[config.mk]
export PLATFORM = asap7
export DESIGN_NAME = rupt_sched
export DESIGN_NICKNAME = d
export VERILOG_FILES = /design/src/rtl/rupt_sched_pkg.sv /design/src/rtl/rupt_sched_prio_enc.sv /design/src/rtl/rupt_sched.sv
export SDC_FILE = /design/constraint.sdc
export NUM_CORES = 1
export LEC_CHECK = 0
export BUFFER_PORTS_ARGS = -buffer_cell BUFx4_ASAP7_75t_R
export CAP_MARGIN = 15
export CORE_MARGIN = 1.2
export CORE_UTILIZATION = 57
export CORNER = WC
export CTS_BUF_LIST = BUFx4_ASAP7_75t_R
export DETAILED_ROUTE_END_ITERATION = 16
export HOLD_SLACK_MARGIN = 2.0
export PLACE_DENSITY = 0.91
export SYNTH_ARGS = -nofsm -noshare
export SYNTH_HDL_FRONTEND = slang
export SYNTH_SLANG_ARGS = --single-unit
[constraint.sdc]
# times in ps, capacitances in fF
create_clock -name clk -period 550 [get_ports clk]
set_input_delay 110 -clock clk [delete_from_list [all_inputs] [get_ports clk]]
set_output_delay 110 -clock clk [all_outputs]
set_load 3 [all_outputs]
[src/rtl/rupt_sched_pkg.sv]
// +----------------------------------------------------------------------+
// | rupt_pkg                                                             |
// | Shared types, source indices and vector helper for the RUPT          |
// | scheduler.                                                           |
// | Rev 1.0 - initial release                                            |
// +----------------------------------------------------------------------+
`default_nettype none

package rupt_pkg;

    typedef enum logic [1:0] {
        IDLE  = 2'd0,
        ARMED = 2'd1,
        FIRE  = 2'd2,
        INSVC = 2'd3
    } rupt_state_t;

    localparam int          C_NRUPT    = 10;
    localparam logic [11:0] C_VEC_BASE = 12'o4000;

    localparam int T6RUPT   = 0;
    localparam int T5RUPT   = 1;
    localparam int T3RUPT   = 2;
    localparam int T4RUPT   = 3;
    localparam int KEYRUPT1 = 4;
    localparam int KEYRUPT2 = 5;
    localparam int UPRUPT   = 6;
    localparam int DOWNRUPT = 7;
    localparam int RADARUPT = 8;
    localparam int HANDRUPT = 9;

    // Trap address for source id at the default base: base + 4*(id+1).
    function automatic logic [11:0] rupt_vector(input logic [3:0] id);
        return C_VEC_BASE + {6'd0, id, 2'b00} + 12'd4;
    endfunction

endpackage

`default_nettype wire

[src/rtl/rupt_sched_prio_enc.sv]
// +----------------------------------------------------------------------+
// | rupt_prio_enc                                                        |
// | Lowest-index-wins priority encoder with a valid flag.                |
// | Rev 1.0 - initial release                                            |
// +----------------------------------------------------------------------+
`default_nettype none

module rupt_prio_enc #(
    parameter int NRUPT = 10,
    parameter int IDX_W = 4
) (
    input  logic [NRUPT-1:0] req,
    output logic [IDX_W-1:0] idx,
    output logic             valid
);

    always_comb begin
        idx   = '0;
        valid = |req;
        // Scan downward so the lowest set index is the last to write.
        for (int i = NRUPT - 1; i >= 0; i--) begin
            if (req[i]) begin
                idx = IDX_W'(i);
            end
        end
    end

endmodule

`default_nettype wire

[src/rtl/rupt_sched.sv]
// +----------------------------------------------------------------------+
// | rupt_sched                                                           |
// | Interrupt scheduler: latches sources, requests insertion at NISQ,    |
// | completes the KRPT handshake and watches for RUPT LOCK.              |
// | Rev 1.0 - initial release                                            |
// +----------------------------------------------------------------------+
`default_nettype none

module rupt_sched
    import rupt_pkg::*;
#(
    parameter int               NRUPT    = C_NRUPT,
    parameter int               VEC_W    = 12,
    parameter logic [VEC_W-1:0] VEC_BASE = 12'o4000,
    parameter logic [15:0]      LOCK_LIM = 16'd2000
) (
    input  logic             clk,
    input  logic             rst,
    input  logic [NRUPT-1:0] rupt_req,
    input  logic             inhint,
    input  logic             iip,
    input  logic             ext,
    input  logic             ovnhrp,
    input  logic             nisq,
    input  logic             krpt,
    output logic             rptset,
    output logic [3:0]       rupt_id,
    output logic [VEC_W-1:0] rupt_vec,
    output logic [NRUPT-1:0] pend,
    output logic             busy,
    output logic             rupt_lock
);

    rupt_state_t      r_state;
    rupt_state_t      w_nxt;
    logic [NRUPT-1:0] r_req_q;
    logic [NRUPT-1:0] r_pend;
    logic [NRUPT-1:0] w_set;
    logic [NRUPT-1:0] w_clr;
    logic             r_rptset;
    logic             r_busy;
    logic [3:0]       r_id;
    logic [VEC_W-1:0] r_vec;
    logic [15:0]      r_cnt;
    logic             r_lock;
    logic             w_allow;
    logic [3:0]       w_win;
    logic             w_win_vld;

    rupt_prio_enc #(
        .NRUPT (NRUPT),
        .IDX_W (4)
    ) u_prio (
        .req   (r_pend),
        .idx   (w_win),
        .valid (w_win_vld)
    );

    assign w_allow = w_win_vld & ~inhint & ~iip & ~ext & ~ovnhrp;
    assign w_set   = rupt_req & ~r_req_q;
    assign w_clr   = (r_state == FIRE && krpt) ? (NRUPT'(1) << r_id) : '0;

    always_comb begin
        w_nxt = r_state;
        case (r_state)
            IDLE:    if (w_allow) w_nxt = ARMED;
            ARMED:   if (!w_allow) w_nxt = IDLE;
                     else if (nisq) w_nxt = FIRE;
            FIRE:    if (krpt) w_nxt = INSVC;
            INSVC:   if (!iip) w_nxt = IDLE;
            default: w_nxt = IDLE;
        endcase
    end

    always_ff @(posedge clk) begin
        if (!rst) begin
            r_state  <= IDLE;
            r_req_q  <= '0;
            r_pend   <= '0;
            r_rptset <= 1'b0;
            r_busy   <= 1'b0;
            r_id     <= '0;
            r_vec    <= '0;
        end else begin
            r_state  <= w_nxt;
            r_req_q  <= rupt_req;
            // A new edge overrides the acknowledge clear on the same bit.
            r_pend   <= (r_pend & ~w_clr) | w_set;
            r_rptset <= (w_nxt == ARMED) || (w_nxt == FIRE);
            r_busy   <= (w_nxt != IDLE);
            if (r_state == ARMED && w_nxt == FIRE) begin
                r_id  <= w_win;
                r_vec <= VEC_BASE + VEC_W'(rupt_vector(w_win) - C_VEC_BASE);
            end
        end
    end

    // Lock watchdog runs on IIP alone, independent of the scheduler state.
    always_ff @(posedge clk) begin
        if (!rst) begin
            r_cnt  <= '0;
            r_lock <= 1'b0;
        end else begin
            if (!iip) begin
                r_cnt <= '0;
            end else if (r_cnt != LOCK_LIM) begin
                r_cnt <= r_cnt + 16'd1;
            end
            r_lock <= (r_cnt == LOCK_LIM);
        end
    end

    assign rptset    = r_rptset;
    assign rupt_id   = r_id;
    assign rupt_vec  = r_vec;
    assign pend      = r_pend;
    assign busy      = r_busy;
    assign rupt_lock = r_lock;

endmodule

`default_nettype wire

==> impl_metrics.yaml, run 1 <==
run_status:
  outcome: "finished clean"
floorplanning:
  dieArea_sq_um: 96.7
  die-width_microns: 9.83
  core_area_sq_um: 51.6
  fp-row-count: 26
  die_h_microns: 9.83
  pin_count: 47
  start_util: 0.611
placed_design:
  routabilityCongestion: 0.516
  dpl.hpwl_microns: 401
  numPortBuffers: 39
cells_and_area:
  syn_to_final_growth_pct: 15.0
  fillers: 284
  final_util: 0.703
  drive_above_1_share: 0.349
  ff_latch_area_sq_um: 14.6
  final_nets: 291
  multi_input_area_sq_um: 14.0
  diodes: 0
grt:
  grt_overflow: 0
  grt_max_degree: 32
  grt_pass1_vias: 2020
  grt_first_pass_wirelength_microns: 873
  grt_use_total: 0.0683
synth:
  synth_ff_type: "DFFHQNx1"
  syn_area_per_cell_sq_um: 0.130
  syn-cell-area_sq_um: 31.5
  yosysSeqAreaShare: 0.463
  synth_cell_type_count: 25
  synth_seq_cells: 50
  syn_inst: 243
  ys_async_sr_fraction: 0
  yosys_warnings: 1
detailed_routing:
  drt_wl_total_microns: 521
  viasPerCell: 6.47
  routedWlPerCell_microns: 1.61
  drt_iter0_markers: 30
  drc_errors: 0
  drtAntennaViolNets: 0
  first_pass_iters: 4
  via_count: 2095
clock_tree:
  clkLatencyLatePin_ps: 81
  cts-root-buf: "BUFx4"
  clk_pin_slew_ps: 38
  post-cts-setup-buffers: 0
  holdBufCountCts: 0
  cts_buffers: 5
  h-tree-depth: 2
  cts_max_path_buffers: 2
  cts_tree: "done"
  postCtsResizedCells: 0
  clock-sinks: 50
timing:
  period_needed_ps: 470
  fmax_mhz: 2130
  drv_slew: 0
  max_slew.worst_pin.slew_ps: 94.6
  finClkSkew_ps: 4.90
  fin_crit_sh: 0.854
  relSlewSlack: 0.704
  finalSetupViolations: 0
  setup_tns_ps: 0
  rsz0062_at_grt: "false"
  hold_viol: 0
critical_path:
  path_max_fanout: 7
  r2r_slack_ps: 80
  cp-start-kind: "flop"
  cp-end-kind: "flop"
  arrival_ps: 534
  r2r_cells: 5
  critical_path_class: "reg2reg"
  rr_startpoint: "r_cnt[0]"
  rr_endpoint: "r_cnt[15]"
  crit_required_ps: 615
worst_hold_path:
  hold_start: "rupt_req[1]"
  holdPathEnd: "r_req_q[1]"
  holdPathStages: 2
  holdCritPathClass: "in2reg"
pwr:
  vdd_drop_max_mv: 1.18
  p_leak_uw: 0.467
  p_per_area_nw_per_um2: 4080
flow_run:
  drv_cap: 0
==> per-stage QoR <==
step           std cells  setup slack [ps]  instance area (sq um)  hold WS [ps]  total power [uW]
2_1_floorplan        249              98.7                   31.8          82.6               109
3_3_place_gp         318              88.1                   35.7          81.2               114
3_5_place_dp         318              83.6                   35.7          82.7               114
4_1_cts              324              80.6                   36.2          67.7               149
5_1_grt              324              66.7                   36.2          63.7               152
6_report             324              80.1                   36.2          68.0               148
==> state kept, by name, summed over array words and instances (netlist names) <==
register   cells
rptset         1
r_req_q       10
r_cnt         16
pend          10
r_state        2
rupt_id        4
rupt_vec       5
busy           1
rupt_lock      1
==> where the power goes <==
group          total [uW]  switching, uW  internal (uW)
combinational        21.1           9.83           10.9
sequential           89.6           2.49           87.0
clock                37.2           23.9           13.3
total                 148           36.2            111
==> logic make-up (layout without fill, tap and decap cells) <==
kind of cell              count (synthesis)  in the layout  synth area share
and+or+nand+nor                         100            100             0.290
buffers and inverters                    52             75            0.0925
DFF                                      50             50             0.463
AOI/OAI and AO/OA                        38             38             0.143
xor gates and xnor gates                  2              2            0.0102
other                                     1              7           0.00139
==> worst max-delay path by stage <==
stage | startpoint | endpoint | slack [ps] | cells past startpoint
floorplan | r_cnt[0] | r_cnt[15] | 99 | 5
global placement | r_cnt[0] | r_cnt[15] | 88 | 5
detailed placement | r_cnt[0] | r_cnt[15] | 84 | 5
CTS | r_cnt[0] | r_cnt[15] | 81 | 5
global route | r_cnt[0] | r_cnt[15] | 67 | 5
finish | r_cnt[0] | r_cnt[15] | 80 | 5
==> synthesized netlist by cell type, drive strengths merged (5+ instances only) <==
master	number	share of area
DFFHQN	50	0.46
INV	30	0.042
AND2	22	0.063
BUF	22	0.051
NAND2	19	0.053
AND3	18	0.050
OR3	15	0.042
OA21	10	0.032
AO32	9	0.033
OA211	7	0.026
OR2	7	0.019
OR4	7	0.023
AO21	5	0.014
==> worst max-delay path, cell delays in order (launching register included) <==
cell and delay (ps):
DFFHQNx1 111, OR5x1 102, OR4x1 86, OR4x1 72, XOR2x2 56, AND2x4 26
==> cells in the final DEF (no fill, tap or decap) <==
cell	netlist	final
AO32x1	9	9
OR5x1	4	4
NAND2x1	19	19
AND2x2	21	21
TIELOx1	1	7
AOI21x1	1	1
OR2x2	7	7
OR4x1	7	7
NOR2x1	2	2
AND4x1	4	4
OR3x1	15	15
AND3x1	18	18
AOI211x1	2	2
OA21x2	10	10
OAI21x1	1	1
AND2x4	1	1
INVx2	0	1
DFFHQNx1	50	50
AO22x1	1	1
OA211x2	7	7
INVx1	30	30
AO31x2	2	2
XOR2x2	2	2
AO21x1	5	5
AND5x1	2	2
BUFx4	0	44
==> layer usage <==
metal	part of all wire	wire, microns	global-route usage	vias up
M7	0	0	0	-
M6	0	0	0	0
M1	-	-	-	867
M5	0.050	26	0.0283	0
M2	0.39	205	0.147	1065
M4	0.11	56	0.0281	27
M3	0.44	231	0.130	136
==> area by class of cell <==
cell class | instances | share of cell area
Clock buffer | 5 | 0.0141
Clock inverter | 1 | 0.00161
Inverter | 30 | 0.0362
Multi-Input combinational cell | 140 | 0.386
Sequential cell | 50 | 0.402
Tap cell | 52 | 0.0419
Tie cell | 7 | 0.00845
Timing Repair Buffer | 39 | 0.110
Power figures use the tool's default switching activity.
==> inputs of run 2 (changes only) <==
==> constraint.sdc (replaced) <==
# times in ps, capacitances in fF
create_clock -name clk -period 501 [get_ports clk]
set_input_delay 100.2 -clock clk [delete_from_list [all_inputs] [get_ports clk]]
set_output_delay 100.2 -clock clk [all_outputs]
set_load 2 [all_outputs]
==> run 2 against run 1 <==
  * Worst hold slack worse by 12 ps
  * Maximum frequency up 6.0%
  * Combinational power up 6%
  * Clock skew up 0.99 ps
  * Register-to-register slack worse by 22 ps
  * Critical endpoint is now r_cnt[10]
==> impl_metrics.yaml, run 2 (same netlist as run 1, synthesis figures left out) <==
run_status:
  outcome: "finished clean"
timing:
  period_needed_ps: 443
  drv_slew: 0
  fmax_mhz: 2260
  relSlewSlack: 0.702
  finalSetupViolations: 0
  setup_tns_ps: 0
  fin_crit_sh: 0.885
  hold_viol: 0
  max_slew.worst_pin.slew_ps: 95.3
  rsz0062_at_grt: "false"
  finClkSkew_ps: 5.90
cells_and_area:
  final_nets: 293
  final_common_cell: "DFFHQNx1"
  diodes: 0
  layout_common_cells: "50 x DFFHQNx1, 44 x BUFx4, 30 x INVx1"
  fillers: 278
  drive_above_1_share: 0.359
  syn_to_final_growth_pct: 15.9
  top_register: "r_cnt"
  largest_register_ffs: 16
  finish.instance_area_sq_um: 36.5
detailed_routing:
  routedWlPerCell_microns: 1.65
  route.m4.wl_microns: 54
  via_count: 2171
  first_pass_iters: 3
  wirelength_m2_microns: 208
  wl_m3_microns: 250
  drt_wl_total_microns: 542
  drtAntennaViolNets: 0
  drt_iter0_markers: 62
  drc_errors: 0
  viasPerCell: 6.62
clock_tree:
  postCtsResizedCells: 0
  cts_buffers: 5
  cts-root-buf: "BUFx4"
  h-tree-depth: 2
  holdBufCountCts: 0
  post-cts-setup-buffers: 0
  cts_tree: "done"
  cts_max_path_buffers: 2
  clock-sinks: 50
  clk_pin_slew_ps: 43
  clkLatencyLatePin_ps: 84
critical_path:
  cp-start-kind: "flop"
  r2r_cells: 6
  crit_path_end: "r_cnt[10]"
  arrival_ps: 510
  worst-path-buf-inv: 1
  path_max_fanout: 6
  rr_endpoint: "r_cnt[10]"
  critical_path_class: "reg2reg"
  path_cells: "OR5x1 > BUFx2 > OR4x1 > OR3x1 > NAND2x1 > AND3x1"
  r2r_slack_ps: 58
  rr_startpoint: "r_cnt[1]"
  slowest_stage: "DFFHQNx1"
  max_stage_delay_ps: 107
  cp-end-kind: "flop"
  crit_required_ps: 568
  startpoint: "r_cnt[1]"
  path_delay_family: "simple AND/OR/NAND/NOR gates"
  critical_path_depth: 6
grt:
  grt_use_total: 0.0696
  use_m2: 0.153
  grt_pass1_vias: 2041
  grt_overflow: 0
  grt_first_pass_wirelength_microns: 886
  busiest_layer: "M2"
  m4_usage: 0.0256
  grtUsagem3: 0.130
  grt_max_degree: 32
floorplanning:
  pin_count: 47
  dieArea_sq_um: 96.7
  die-width_microns: 9.83
  core_area_sq_um: 51.6
  fp-row-count: 26
  start_util: 0.611
  die_h_microns: 9.83
pwr:
  vdd_drop_max_mv: 1.72
  p_per_area_nw_per_um2: 4520
  p_leak_uw: 0.471
placed_design:
  routabilityCongestion: 0.520
  numPortBuffers: 39
  placed_cell_area_sq_um: 35.8
  dpl.hpwl_microns: 417
worst_hold_path:
  holdCritPathClass: "in2reg"
flow_run:
  drv_cap: 0
[run 2: worst register-to-register path, delay by kind of cell, from the launching register on]
family	cells	stage delay (ps)
AND/OR/NAND/NOR	5	273
flip-flops	1	107
buffers and inverters	1	45
[run 2: final cells by class]
cell class                      count  area (sq um)  area share
Tie cell                            7         0.306     0.00839
Timing Repair Buffer               41          4.13       0.113
Inverter                           30          1.31      0.0359
Multi-Input combinational cell    140          14.0       0.383
Sequential cell                    50          14.6       0.399
Clock buffer                        5         0.510      0.0140
Clock inverter                      3         0.190     0.00519
Tap cell                           52          1.52      0.0415
[run 2: layer usage]
| metal | part of all wire | vias up |
|---|---|---|
| M1 | - | 873 |
| M2 | 0.38 | 1124 |
| M3 | 0.46 | 146 |
| M4 | 0.10 | 28 |
| M5 | 0.054 | 0 |
| M6 | 0 | 0 |
| M7 | 0 | - |
[run 2: where the power goes]
| part | switching (uW) | internal [uW] | total, uW |
|---|---|---|---|
| Combinational | 9.93 | 12.0 | 22.3 |
| Sequential | 2.67 | 95.4 | 98.2 |
| Clock | 28.7 | 15.7 | 44.4 |
| Total | 41.3 | 123 | 165 |
[run 2: worst min path at each step]
stage | depth (start not counted) | start | end | slack, ps
2_1_floorplan | 1 | rupt_vec[2] | rupt_vec[2] | 83
3_3_place_gp | 1 | r_req_q[7] | pend[7] | 81
3_5_place_dp | 1 | r_req_q[8] | pend[8] | 82
4_1_cts | 2 | rupt_req[9] | r_req_q[9] | 56
5_1_grt | 2 | rupt_req[5] | r_req_q[5] | 52
6_report | 2 | rupt_req[1] | r_req_q[1] | 56
[run 2: through the flow]
| stage | worst slack (ps) | std cells | hold slack [ps] | utilization | power [uW] |
|---|---|---|---|---|---|
| 6_report | 57.8 | 328 | 56.4 | 0.708 | 165 |
| 5_1_grt | 43.9 | 328 | 52.0 | 0.708 | 169 |
| 4_1_cts | 58.6 | 328 | 55.7 | 0.708 | 165 |
| 3_5_place_dp | 62.7 | 320 | 82.4 | 0.695 | 124 |
| 3_3_place_gp | 69.4 | 320 | 81.2 | 0.695 | 124 |
| 2_1_floorplan | 49.7 | 249 | 82.6 | - | 119 |
==> inputs of run 3 (changes only) <==
BUFFER_PORTS_ARGS = -buffer_cell BUFx2_ASAP7_75t_R   (was -buffer_cell BUFx4_ASAP7_75t_R)
==> run 3 against run 2 <==
  * Cell count is the same
  * Critical path type unchanged
  * Combinational power shrank 10%
  * Setup slack improved by 2.2 ps
  * Clock power is 2% higher
==> impl_metrics.yaml, run 3 (same netlist as run 1, synthesis figures left out) <==
run_status:
  outcome: "finished clean"
critical_path:
  critical_path_class: "reg2reg"
  cp-end-kind: "flop"
  crit_required_ps: 564
  worst-path-buf-inv: 0
  path_max_fanout: 5
  path_delay_family: "simple AND/OR/NAND/NOR gates"
  cp-start-kind: "flop"
  max_stage_delay_ps: 99
  cp_common_cell: "OR4x1"
  slowest_stage: "DFFHQNx1"
  arrival_ps: 504
  path_cells: "OR5x1 > OR4x1 > OR4x1 > XOR2x2 > AND2x4"
clock_tree:
  post-cts-setup-buffers: 0
  cts_tree: "done"
  cts_buffers: 5
  postCtsResizedCells: 0
  clkLatencyLatePin_ps: 83
  h-tree-depth: 2
  clock-sinks: 50
  cts-root-buf: "BUFx4"
  cts_max_path_buffers: 2
  clk_pin_slew_ps: 41
  holdBufCountCts: 0
timing:
  setup_tns_ps: 0
  relSlewSlack: 0.540
  finalSetupViolations: 0
  fin_crit_sh: 0.880
  finClkSkew_ps: 6.11
  hold_viol: 0
  fmax_mhz: 2270
  rsz0062_at_grt: "false"
  period_needed_ps: 441
  setup_ws_ps: 60.0
  drv_slew: 0
  max_slew.worst_pin.slew_ps: 147
grt:
  grt_first_pass_wirelength_microns: 872
  grt_overflow: 0
  grtUsagem3: 0.123
  busiest_layer: "M2"
  grt_use_total: 0.0681
  grt_pass1_vias: 2013
  use_m2: 0.155
  grt_max_degree: 32
  m4_usage: 0.0252
pwr:
  p_leak_uw: 0.427
  p_per_area_nw_per_um2: 4610
  vdd_drop_max_mv: 1.37
cells_and_area:
  finish.instance_area_sq_um: 35.4
  top_register: "r_cnt"
  fillers: 286
  diodes: 0
  final_common_cell: "DFFHQNx1"
  syn_to_final_growth_pct: 12.4
  layout_common_cells: "50 x DFFHQNx1, 41 x BUFx2, 30 x INVx1"
  largest_register_ffs: 16
  final_util: 0.687
  final_nets: 293
  drive_above_1_share: 0.359
flow_run:
  drv_cap: 0
detailed_routing:
  drt_wl_total_microns: 523
  routedWlPerCell_microns: 1.59
  first_pass_iters: 4
  drtAntennaViolNets: 0
  wirelength_m2_microns: 205
  via_count: 2128
  drc_errors: 0
  viasPerCell: 6.49
  wl_m3_microns: 235
  route.m4.wl_microns: 55
  drt_iter0_markers: 56
floorplanning:
  die_h_microns: 9.83
  fp-row-count: 26
  start_util: 0.611
  pin_count: 47
  dieArea_sq_um: 96.7
  die-width_microns: 9.83
  core_area_sq_um: 51.6
placed_design:
  numPortBuffers: 39
  routabilityCongestion: 0.533
  dp_worst_setup_slack_ps: 63.1
  placed_cell_area_sq_um: 34.7
  dpl.hpwl_microns: 407
worst_hold_path:
  holdCritPathClass: "in2reg"
-- run 3: cell types whose count changed in the layout (fill, tap and decap cells not counted), sizes merged --
cell	delta
INV	-1
BUF	+1
-- run 3: stage by stage --
stage          total power [uW]  cells  hold WS, ps
2_1_floorplan               119    249         82.6
3_3_place_gp                122    320         81.1
3_5_place_dp                122    320         82.6
4_1_cts                     164    328         43.3
5_1_grt                     168    328         40.0
6_report                    163    328         44.0
-- run 3: final timing paths --
path / start / to / slack (ps) / cells after the start
worst max-delay path: r_cnt[8] / r_cnt[15] / 60 / 5
worst min-delay path: rupt_req[5] / r_req_q[5] / 44 / 2
worst max register to register: r_cnt[8] / r_cnt[15] / 60 / 5
worst min register to register: r_req_q[8] / pend[8] / 77 / 1
-- run 3: layout make-up --
class                           count  area (sq um)  area share
Inverter                           30          1.31      0.0371
Clock buffer                        6         0.612      0.0173
Sequential cell                    50          14.6       0.412
Clock inverter                      2         0.117     0.00329
Tie cell                            7         0.306     0.00865
Timing Repair Buffer               41          2.99      0.0844
Tap cell                           52          1.52      0.0428
Multi-Input combinational cell    140          14.0       0.395
-- run 3: routing by layer --
metal,up-vias,share of wire
M7,-,0
M6,0,0
M5,0,0.052
M4,28,0.11
M3,142,0.45
M2,1085,0.39
M1,873,-
-- run 3: power by group --
part / internal (uW) / switching, uW / total, uW
logic: 9.87 / 9.83 / 20.0
clock network: 17.8 / 27.4 / 45.1
registers: 95.4 / 2.63 / 98.2
